`config.mk`:
```
export PLATFORM = asap7
export DESIGN_NAME = hp1349a_bus_rx
export DESIGN_NICKNAME = d
export VERILOG_FILES = /design/src/rtl/hp1349a_bus_rx.sv
export SDC_FILE = /design/constraint.sdc
export NUM_CORES = 1
export LEC_CHECK = 0
export BUFFER_PORTS_ARGS = -buffer_cell BUFx2_ASAP7_75t_R
export CORE_MARGIN = 1.2
export CORE_UTILIZATION = 55
export CORNER = WC
export CTS_CLUSTER_SIZE = 8
export DETAILED_ROUTE_END_ITERATION = 12
export PLACE_DENSITY = 0.82
export SETUP_SLACK_MARGIN = 50.0
export SYNTH_ARGS = -nofsm -noshare
export SYNTH_HDL_FRONTEND = slang
export SYNTH_SLANG_ARGS = --single-unit
```
`constraint.sdc`:
```
# times in ps, capacitances in fF
create_clock -name clk -period 550 [get_ports clk]
set_input_delay 55 -clock clk [delete_from_list [all_inputs] [get_ports clk]]
set_output_delay 55 -clock clk [all_outputs]
set_load 5 [all_outputs]
```
`src/rtl/hp1349a_bus_rx.sv`:
```
// hp1349a_bus_rx -- receiver for the HP1349A-style LDAV/LRFD parallel word
// handshake feeding a display-list FIFO.
//
// Ports:
//   clk, rst          system clock, synchronous active-high reset
//   enable            allows a new transfer to start from IDLE
//   clear_err         pulse: clears sticky flags and drop_count
//   DATA, LDAV        asynchronous source bus and data-available strobe
//   LRFD              ready-for-data, active low
//   fifo_full         downstream back-pressure
//   fifo_write_en     one-cycle write strobe
//   fifo_write_data   {overrun_mark, DATA}, held between writes
//   read_state_r      FSM state, busy = state != IDLE
//   word_count        words written (wraps), drop_count words dropped (saturates)
//   overrun_err, timeout_err   sticky error flags
module hp1349a_bus_rx #(
   parameter int DATA_W         = 15,
   parameter int SYNC_STAGES    = 2,
   parameter int SETTLE_CYCLES  = 2,
   parameter int HOLDOFF_CYCLES = 255,
   parameter int ACK_TIMEOUT    = 1023,
   parameter bit DROP_ON_FULL   = 1'b0,
   parameter int CNT_W          = 16
) (
   input  logic              clk,
   input  logic              rst,
   input  logic              enable,
   input  logic              clear_err,
   input  logic [DATA_W-1:0] DATA,
   input  logic              LDAV,
   output logic              LRFD,
   input  logic              fifo_full,
   output logic              fifo_write_en,
   output logic [DATA_W:0]   fifo_write_data,
   output logic [2:0]        read_state_r,
   output logic              busy,
   output logic [CNT_W-1:0]  word_count,
   output logic [CNT_W-1:0]  drop_count,
   output logic              overrun_err,
   output logic              timeout_err
);

   // One down-counter serves the ACK timer, settle delay and holdoff, since
   // only one of them is live in any state.
   localparam int M1   = (ACK_TIMEOUT > HOLDOFF_CYCLES) ? ACK_TIMEOUT : HOLDOFF_CYCLES;
   localparam int MAXC = (M1 > SETTLE_CYCLES) ? M1 : SETTLE_CYCLES;
   localparam int TW   = $clog2(MAXC + 2);

   // Timer reaches 0 on the ACK_TIMEOUT-th ACK cycle, which is when we give up.
   localparam logic [TW-1:0] ACK_LD    = (ACK_TIMEOUT > 0) ? TW'(ACK_TIMEOUT - 1) : '0;
   localparam logic [TW-1:0] SETTLE_LD = TW'(SETTLE_CYCLES);
   localparam logic [TW-1:0] HOLD_LD   = TW'(HOLDOFF_CYCLES);

   typedef enum logic [2:0] {
      S_IDLE   = 3'd0,
      S_ACK    = 3'd1,
      S_SETTLE = 3'd2,
      S_WAIT   = 3'd3,
      S_WRITE  = 3'd4,
      S_HOLD   = 3'd5
   } state_t;

   state_t              state_q, state_d;
   logic                rfd_q, rfd_d;
   logic [TW-1:0]       cnt_q, cnt_d;
   logic [SYNC_STAGES-1:0] sync_q;
   logic [DATA_W:0]     wdata_q, wdata_d;
   logic [CNT_W-1:0]    wc_q, wc_d;
   logic [CNT_W-1:0]    dc_q, dc_d;
   logic                oe_q, oe_d;
   logic                te_q, te_d;
   logic                mark_q, mark_d;
   logic                ldav_s;

   assign ldav_s = sync_q[SYNC_STAGES-1];

   always_ff @(posedge clk) begin
      if (rst) begin
         state_q <= S_IDLE;
         rfd_q   <= 1'b0;
         cnt_q   <= '0;
         sync_q  <= '0;
         wdata_q <= '0;
         wc_q    <= '0;
         dc_q    <= '0;
         oe_q    <= 1'b0;
         te_q    <= 1'b0;
         mark_q  <= 1'b0;
      end else begin
         state_q <= state_d;
         rfd_q   <= rfd_d;
         cnt_q   <= cnt_d;
         sync_q  <= {sync_q[SYNC_STAGES-2:0], LDAV};
         wdata_q <= wdata_d;
         wc_q    <= wc_d;
         dc_q    <= dc_d;
         oe_q    <= oe_d;
         te_q    <= te_d;
         mark_q  <= mark_d;
      end
   end

   always_comb begin
      state_d = state_q;
      rfd_d   = rfd_q;
      cnt_d   = cnt_q;
      wdata_d = wdata_q;
      wc_d    = wc_q;
      dc_d    = dc_q;
      oe_d    = oe_q;
      te_d    = te_q;
      mark_d  = mark_q;

      // Applied first so a same-cycle drop or timeout overrides the clear.
      if (clear_err) begin
         oe_d = 1'b0;
         te_d = 1'b0;
         dc_d = '0;
      end

      case (state_q)
         S_IDLE: begin
            // Level sensitive: LDAV still high after holdoff starts a new word.
            if (enable && ldav_s) begin
               rfd_d   = 1'b1;
               cnt_d   = ACK_LD;
               state_d = S_ACK;
            end
         end
         S_ACK: begin
            if (!ldav_s) begin
               cnt_d   = SETTLE_LD;
               state_d = S_SETTLE;
            end else if (ACK_TIMEOUT != 0) begin
               if (cnt_q == '0) begin
                  rfd_d   = 1'b0;
                  te_d    = 1'b1;
                  cnt_d   = HOLD_LD;
                  state_d = S_HOLD;
               end else begin
                  cnt_d = cnt_q - TW'(1);
               end
            end
         end
         S_SETTLE: begin
            if (cnt_q == '0) begin
               wdata_d = {mark_q, DATA};
               rfd_d   = 1'b0;
               state_d = S_WAIT;
            end else begin
               cnt_d = cnt_q - TW'(1);
            end
         end
         S_WAIT: begin
            if (!fifo_full) begin
               state_d = S_WRITE;
            end else if (DROP_ON_FULL) begin
               dc_d    = (&dc_d) ? dc_d : dc_d + CNT_W'(1);
               oe_d    = 1'b1;
               mark_d  = 1'b1;
               cnt_d   = HOLD_LD;
               state_d = S_HOLD;
            end
         end
         S_WRITE: begin
            wc_d    = wc_q + CNT_W'(1);
            mark_d  = 1'b0;
            cnt_d   = HOLD_LD;
            state_d = S_HOLD;
         end
         S_HOLD: begin
            if (cnt_q == '0) state_d = S_IDLE;
            else             cnt_d   = cnt_q - TW'(1);
         end
         default: begin
            state_d = S_IDLE;
            rfd_d   = 1'b0;
         end
      endcase
   end

   assign LRFD            = ~rfd_q;
   assign fifo_write_en   = (state_q == S_WRITE);
   assign fifo_write_data = wdata_q;
   assign read_state_r    = state_q;
   assign busy            = (state_q != S_IDLE);
   assign word_count      = wc_q;
   assign drop_count      = dc_q;
   assign overrun_err     = oe_q;
   assign timeout_err     = te_q;

endmodule

```
==> Word level (Yosys, flattened, before mapping) <==
Index checks and enable logic that the tools add are counted.
{ "word_totals": {"inputBits": 21, "out_inout_bits": 56, "wordCells": 54, "ff_bits": 49} }
{ "classes": {"mux": 20, "n_addsub": 2, "bitwise": 2, "reduce_logical": 11, "n_eq_ne": 12} }
{ "op_table": {"columns": ["op", "n"], "rows": [
  ["11-bit two-way mux", 4],
  ["11-bit one-hot mux with 4 select lines", 1],
  ["3-bit two-way mux", 6],
  ["3-bit one-hot mux with 6 select lines", 1],
  ["16-bit by 1-bit adder with 16-bit output, second input constant", 1],
  ["2-bit inequality test, second input constant", 6],
  ["11-bit logical NOT", 1],
  ["11-bit by 1-bit subtractor with 11-bit output, second input constant", 1],
  ["1-bit two-way mux", 7],
  ["3-bit by 2-bit == test with 1-bit output, second input constant", 2],
  ["3-bit == test, second input constant", 2],
  ["3-bit AND reduction", 2],
  ["5-bit AND reduction", 1],
  ["1-bit one-hot mux with 4 select lines", 1],
  ["4-bit nonzero test", 1],
  ["3-bit by 1-bit == test with 1-bit output, second input constant", 1],
  ["3-bit logical NOT", 1],
  ["3-bit inequality test, second input constant", 1],
  ["3-bit nonzero test", 1],
  ["3-bit OR reduction", 1],
  ["1-bit inverter", 2],
  ["2-bit AND reduction", 1],
  ["2-bit OR reduction", 1],
  ["1-bit logical AND", 1]
]} }

==> Depth between registers and ports, before layout <==
Gate-level depths: netlist of run 1.
{ "logic_depth": {"word_depth": 4, "mapped_depth": 8, "ltp_nobuf": 5} }

==> Least setup slack after synthesis of run 1 <==
No wires, ideal clock.
{ "synth_path": {"path_type": "register to register", "startpoint": "reg cnt_q[1]", "endpoint": "reg cnt_q[9]", "synth_period_minus_slack_ps": 439.4, "path_stages_with_launch": 8, "path_slack_ps": 110.6, "required_ps": 523.1, "setup_ps": 26.9, "arrival_time_ps": 412.5, "path_buffers": 2, "path_cell_list": "DFFHQNx1 -> AND5x2 -> AND3x2 -> AO21x2 -> BUFx6f -> AO32x1 -> OA211x2 -> BUFx6f"} }
{ "synth_between": {"elab_chain_cells": 4, "elab_cells_between_ends": 8, "classes_between": "add/sub (1); eq/ne (1); mux (4); reduce/logical (2)"} }
{ "synth_lines": {"columns": ["item", "line", "text"], "rows": [
  ["from (decl)", "65", "logic [TW-1:0] cnt_q, cnt_d;"],
  ["from (signal assigned)", "92", "cnt_q <= cnt_d;"],
  ["11-bit by 1-bit subtractor with 11-bit output / 11-bit logical NOT (equally long branches)", null, null],
  ["11-bit two-way mux", "135", "if (cnt_q == '0) begin"],
  ["11-bit two-way mux", "131", "if (!ldav_s) begin"],
  ["11-bit one-hot mux with 4 select lines", "121", "case (state_q)"]
]} }
Several ways; a longest one is shown, not always the timed one. The select of a mux whose other input is x is not followed.
A chain may end at the register's enable or synchronous reset.

==> Worst setup path in the final report of run 1 <==
{ "layout_path": {"startpoint": "reg cnt_q[0]", "endpoint": "reg wdata_q[13] (netlist: fifo_write_data[13])"} }
{ "layout_between": {"elab_chain_cells": 2} }
{ "layout_lines": {"columns": ["item", "line", "text"], "rows": [
  ["11-bit logical NOT", "146", "if (cnt_q == '0) begin"],
  ["2-bit AND reduction (no line)", null, null],
  ["to (signal assigned)", "94", "wdata_q <= wdata_d;"],
  ["to (decl)", "67", "logic [DATA_W:0] wdata_q, wdata_d;"]
]} }
Every way passes these cells.

==> metrics.md, run 1 <==
| Metric | Value |
|---|---|
| Simple-gate share of the synthesized area | `0.2542` |
| Top-count cell post-synth | `DFFHQNx1` |
| Worst setup margin | `85.90 ps` |
| Min-Delay Path Class | `input pin to register` |
| Placed cells | `425` |
| Final design utilization | `0.6311` |
| Die area | `121.4 sq um` |
| Avg Synthesized Cell Area | `0.1201 sq um` |
| Max Cap Violations | `0` |
| M2 WL | `281 um` |
| Post-synth top area share | `0.3499` |
| Crit Reg-Reg Startpoint | `cnt_q[0]$_SDFFE_PP0P_` |
| Max clock buf depth | `2` |
| Leakage power | `566.3 nW` |
| Critical path class | `register to register` |
| Synth cell count leaders | `DFFHQNx1 (49), BUFx2 (48), INVx1 (46)` |
| Die Ht | `11.02 um` |
| Final hold vios | `0` |
| Clk Tree Root Cell | `BUFx2` |
| Total Nets Final | `404` |
| Tcrit/Tclk final | `0.8438` |
| VDD IR max | `1.894 mV` |
| CP startpoint | `cnt_q[0]$_SDFFE_PP0P_` |
| Total grt overflow | `0` |
| Post-DP Area | `43.58 sq um` |
| Tot GR Track Use | `0.07341` |
| Final WL | `726 um` |
| Worst-Skew Late Latency | `84 ps` |
| Post-CTS Resized | `0` |
| Core area | `71.41 sq um` |
| Buf+Inv Stages, Crit Path | `0` |
| Vias/cell | `6.501` |
| H-tree depth | `2` |
| CP top delay family | `simple AND/OR/NAND/NOR gates` |
| Worst Skew | `8.630 ps` |
| # hold bufs at CTS | `2` |
| Hold endpoint | `fifo_write_data[14]$_SDFFE_PP0P_` |
| Fillcell total | `393` |
| Synth Cell Area | `40.84 sq um` |
| Crit path largest cell delay | `132 ps` |
| Detailed-route DRC error count | `0` |
| CTS Sinks | `49` |
| HP Start | `DATA[14]` |
| Crit path max fanout | `30` |
| Distinct cell type count after synthesis | `39` |
| Req. time, crit path | `612 ps` |
| Vias post-DR | `2893` |
| Worst Setup End Kind | `register` |
| Synth Register Bits | `49` |
| Share of cells above drive strength 1 | `0.3786` |
| Max-slew violation count | `0` |
| Ys Warns | `1` |
| Outcome | `complete, no violations` |
| Worst slew pin tran | `194.6 ps` |
| Pwr dens | `7002 nW/um^2` |
| FFs w/ async S/R, synth | `0` |
| Post-CTS Setup Bufs | `0` |
| FMAX | `2155 MHz` |
| Sequential area share after synthesis | `0.3499` |
| Worst Hold Slack | `9.263 ps` |
| CTS tree | `done` |
| Reg-to-reg endpoint | `fifo_write_data[13]$_SDFFE_PP0P_` |
| Largest net degree at the start of global routing | `31` |
| # IOs | `77` |
| Yosys top cell by area | `DFFHQNx1` |
| RSZ-0062 raised after global routing | `no` |
| Die Wd | `11.02 um` |
| Initial DRC count | `77` |
| Overall power | `0.3155 mW` |
| Placer Congestion | `0.5428` |
| Initial Util | `0.5719` |
| Final ANT Viol Nets | `0` |
| Initial DRT Pass Iterations | `3` |
| Ant. Diodes | `0` |
| Reg-to-reg slack, setup | `86 ps` |
| Startpoint Class | `register` |
| DR WL M3 | `340 um` |
| XOR/XNOR share of the synthesized area | `0.02356` |
| Pre-CTS WS | `100.7 ps` |
| Adder-Cell Fraction of Synth Area | `0` |
| HPWL after DPL | `536.4 um` |
| Fin area | `45.07 sq um` |
| Final cell count without fillers | `445` |
| Wire per inst | `1.631 um` |
| Top cells by area, synth | `DFFHQNx1 (35%), BUFx2 (8.6%), NAND2x1 (7.1%)` |
| Compound-Gate Fraction of Synth Area | `0.2128` |
| Rel. slew slack | `0.3919` |
| M4 WL | `65 um` |
| Main combinational cell family by area after synthesis | `simple AND/OR/NAND/NOR gates` |
| Worst r2r path cells | `5` |
| Synth Flop Type | `DFFHQNx1` |
| # rows | `31` |
| Vias in the first global route | `2739` |
| Reg clk slew, reported paths | `66 ps` |
| Area grow syn2layout | `10.35%` |
| Critical-path cell list | `AND5x2 -> NAND3x1 -> OR2x2 -> NAND2x1 -> OA211x2` |
| Min Tclk post-route | `464.1 ps` |
| WP data arrival | `526 ps` |
| Final Setup Violations | `0` |
| Post-Route Setup TNS | `0 ps` |
| Number of buffers created by CTS | `5` |
| Post-Synthesis Cells | `340` |
| WHS Path Cells | `2` |
| Slowest CP cell | `DFFHQNx1` |
| First-pass GRT wire length | `1193 um` |
| Port Buffers | `58` |
[cells in the final DEF (no fill, tap or decap), types with 2 or more instances in the layout]
master | netlist | layout
AND2x2 | 13 | 13
OA21x2 | 12 | 12
NOR2x1 | 10 | 10
TIELOx1 | 1 | 18
OR5x1 | 2 | 2
AND4x1 | 2 | 2
AND3x1 | 18 | 18
AOI21x1 | 2 | 2
AOI221x1 | 4 | 4
DFFHQNx1 | 49 | 49
AOI211x1 | 4 | 4
NAND3x1 | 4 | 4
INVx1 | 46 | 46
OA211x2 | 19 | 19
AO22x1 | 3 | 3
OAI21x1 | 8 | 8
AO21x1 | 12 | 12
XNOR2x2 | 6 | 6
OR4x1 | 7 | 7
OR2x2 | 3 | 3
OR3x1 | 11 | 11
AO32x1 | 3 | 3
NAND2x1 | 33 | 33
BUFx2 | 48 | 80
[registers in the layout, summed over array words and instances (netlist names)]
name	count
cnt_q	11
read_state_r	3
rfd_q	1
fifo_write_data	15
sync_q	2
word_count	16
timeout_err	1
[where the power goes]
group / total [mW] / internal, mW / leakage (nW) / switching (mW)
Clock: 0.0354 / 0.00977 / 7.43 / 0.0256
Sequential: 0.118 / 0.103 / 127 / 0.0150
Combinational: 0.162 / 0.0727 / 432 / 0.0891
[worst max path at each step]
| stage | cells past startpoint | end |
|---|---|---|
| 2_1_floorplan | 7 | cnt_q[9]$_SDFFE_PP0P_ |
| 3_3_place_gp | 4 | word_count[8]$_SDFFE_PP0P_ |
| 3_5_place_dp | 4 | word_count[8]$_SDFFE_PP0P_ |
| 4_1_cts | 4 | fifo_write_en |
| 5_1_grt | 5 | fifo_write_data[7]$_SDFFE_PP0P_ |
| 6_report | 5 | fifo_write_data[13]$_SDFFE_PP0P_ |
[per-layer routing]
metal | track usage | vias up | part of all wire
M1 | - | 1167 | -
M2 | 0.1563 | 1518 | 0.39
M3 | 0.1426 | 159 | 0.47
M4 | 0.02908 | 49 | 0.090
M5 | 0.03147 | 0 | 0.054
M6 | 0 | 0 | 0
M7 | 0 | - | 0
[final cells by class]
cell class | instances | area (sq um) | share of cell area
Clock inverter | 1 | 0.1021 | 0.002265
Tap cell | 62 | 1.808 | 0.04012
Clock buffer | 6 | 0.4374 | 0.009706
Sequential cell | 49 | 14.29 | 0.3170
Inverter | 47 | 2.070 | 0.04594
Timing Repair Buffer | 75 | 5.540 | 0.1229
Multi-Input combinational cell | 187 | 20.03 | 0.4445
Tie cell | 18 | 0.7873 | 0.01747
[cell families (layout without fill, tap and decap cells)]
group / after synthesis / after routing
and+or+nand+nor: 109 / 109
DFF: 49 / 49
other: 1 / 18
buffers and inverters: 103 / 129
AOI/OAI and AO/OA: 72 / 72
xor gates and xnor gates: 6 / 6
Power figures use the tool's default switching activity.
==> run 2, diff against run 1 <==
==> constraint.sdc (replaced) <==
# times in ps, capacitances in fF
create_clock -name clk -period 436 [get_ports clk]
set_input_delay 43.6 -clock clk [delete_from_list [all_inputs] [get_ports clk]]
set_output_delay 43.6 -clock clk [all_outputs]
set_load 5 [all_outputs]
==> run 2 against run 1 <==
Sequential share of layout area fell by 4.9 points. Clock power rose by 79%. Worst hold slack got worse by 2.8 ps. Critical path depth is 2 higher. Total power up 62%. Utilization up 12 points. Fmax is 8.9% higher. Worst setup slack worse by 76 ps. Largest cell class unchanged. Global-route usage increased by 1.0 points. Highest routed layer unchanged. Cell area up 18%. Cell count is 16% higher.
==> metrics.md, run 2 (same netlist as run 1, synthesis figures left out) <==
| Metric | Value |
|---|---|
| Tot GR Track Use | `0.08353` |
| Reg-to-reg slack, setup | `10 ps` |
| Outcome | `complete, no violations` |
| Port Buffers | `58` |
| Comb pwr share | `0.604` |
| Crit Reg-Reg Startpoint | `read_state_r[1]$_SDFFE_PP0P_` |
| Ant. Diodes | `0` |
| Initial Util | `0.5719` |
| Die area | `121.4 sq um` |
| Leakage power | `738.6 nW` |
| Final Setup Violations | `0` |
| Final ANT Viol Nets | `0` |
| Post-Route Setup TNS | `0 ps` |
| Share of cells above drive strength 1 | `0.5000` |
| Vias/cell | `6.292` |
| Worst slew pin tran | `159.3 ps` |
| Final design utilization | `0.7464` |
| Total Nets Final | `477` |
| Area grow syn2layout | `30.52%` |
| Wire per inst | `1.707 um` |
| Die Ht | `11.02 um` |
| Rel. slew slack | `0.5021` |
| Placed cells | `451` |
| Vias post-DR | `3259` |
| First-pass GRT wire length | `1357 um` |
| CTS Sinks | `49` |
| Detailed-route DRC error count | `0` |
| Final hold vios | `0` |
| Initial DRT Pass Iterations | `2` |
| Clock network power share | `0.123` |
| Reg-to-reg endpoint | `word_count[7]$_SDFFE_PP0P_` |
| Commonest non-fill, non-tap cell in the layout | `BUFx2` |
| Reg power frac | `0.273` |
| Min-Delay Path Class | `input pin to register` |
| Worst Setup End Kind | `register` |
| GR peak layer | `M3` |
| Vias in the first global route | `3136` |
| Number of buffers created by CTS | `5` |
| Overall power | `0.5122 mW` |
| Switch Pwr | `0.1951 mW` |
| Commonest non-fill, non-tap cells in the layout | `BUFx2 (119), DFFHQNx1 (49), INVx1 (44), NAND2x1 (31), BUFx3 (20)` |
| Die Wd | `11.02 um` |
| Max-slew violation count | `0` |
| Crit path max fanout | `5` |
| M2 WL | `311 um` |
| FMAX | `2347 MHz` |
| GR Util M3 | `0.1766` |
| Max clock buf depth | `2` |
| Req. time, crit path | `500 ps` |
| WHS Path Cells | `4` |
| Core area | `71.41 sq um` |
| CP startpoint | `read_state_r[1]$_SDFFE_PP0P_` |
| Min Tclk post-route | `426.0 ps` |
| Tcrit/Tclk final | `0.9771` |
| # IOs | `77` |
| Sw Share | `0.3809` |
| Worst Skew | `9.709 ps` |
| DR WL M3 | `450 um` |
| Reg clk slew, reported paths | `72 ps` |
| P_int | `0.3164 mW` |
| Placer Congestion | `0.5706` |
| Pre-CTS WS | `19.44 ps` |
| Max Cap Violations | `0` |
| H-tree depth | `2` |
| VDD IR max | `3.020 mV` |
| # rows | `31` |
| CTS tree | `done` |
| Worst r2r path cells | `7` |
| Clk Tree Root Cell | `BUFx2` |
| Capture point of the worst path | `word_count[7]$_SDFFE_PP0P_` |
| WP data arrival | `490 ps` |
| Pwr dens | `9610 nW/um^2` |
| M4 Resource Use GR | `0.02745` |
| Startpoint Class | `register` |
| HPWL after DPL | `577.6 um` |
| Initial DRC count | `83` |
| Final WL | `884 um` |
| Critical path class | `register to register` |
| Largest net degree at the start of global routing | `33` |
| Largest register FFs | `16` |
| Grt M2 use | `0.1719` |
| Worst-Skew Late Latency | `87 ps` |
| Total grt overflow | `0` |
| RSZ-0062 raised after global routing | `yes` |
| Worst setup margin | `9.994 ps` |
| M4 WL | `83 um` |
| Final cell count without fillers | `518` |
run 2: cell count changes in the layout (fill, tap and decap cells not counted), sizes merged:
cell	previous run	this run
BUF	81	153
AO21	13	14
run 2: how the worst min path moves through the flow:
stage                                    start                     end  slack (ps)
final                                clear_err  timeout_err$_SDFF_PP0_           6
after global routing                 clear_err  timeout_err$_SDFF_PP0_           3
after CTS                            clear_err  timeout_err$_SDFF_PP0_           4
after detailed placement  sync_q[0]$_SDFF_PP0_    sync_q[1]$_SDFF_PP0_          75
after global placement    sync_q[0]$_SDFF_PP0_    sync_q[1]$_SDFF_PP0_          74
after floorplan                           LDAV    sync_q[0]$_SDFF_PP0_          55
run 2: critical path: stages (launching register included):
cell	delay (ps)
DFFHQNx1	104
BUFx3	39
NAND2x2	13
OR4x1	81
BUFx3	41
OR4x1	63
NAND2x1	21
AND3x1	39
run 2: final cells by class:
cell class | count | area, sq um
clock buffer | 6 | 0.8019
clock inverter | 1 | 0.1021
fill | 319 | 18.11
inverter | 47 | 2.158
multi-input combinational | 188 | 21.10
sequential | 49 | 14.29
tap | 62 | 1.808
tie | 18 | 0.7873
timing repair buffer | 147 | 12.26
run 2: per-layer routing:
| layer | vias up | share of wire |
|---|---|---|
| M7 | - | 0 |
| M6 | 0 | 0 |
| M5 | 0 | 0.043 |
| M4 | 50 | 0.094 |
| M3 | 209 | 0.51 |
| M2 | 1688 | 0.35 |
| M1 | 1312 | - |
run 2: what timing repair did:
item / 4_1_cts / 5_1_grt
setup buffers: 26 / 13
pin swaps: 15 / 23
gates cloned: 1 / 2
resized for setup: 29 / 23
endpoints found under the hold margin: 17 / 0
hold buffers: 18 / 0
setup endpoints to repair: 40 / 44
run 2: stage by stage:
step	instance area, sq um	hold WS [ps]
final	53.30	6.427
after global routing	53.30	2.724
after CTS	51.26	4.425
after detailed placement	45.87	74.95
after global placement	45.87	73.90
after floorplan	42.43	54.55
run 2: power groups by stage:
stage	combinational (mW)	sequential [mW]	clock, mW
after global placement	0.226	0.144	0
after floorplan	0.206	0.147	0
after global routing	0.320	0.141	0.0670
after CTS	0.277	0.139	0.0639
after detailed placement	0.229	0.145	0
final	0.309	0.140	0.0633
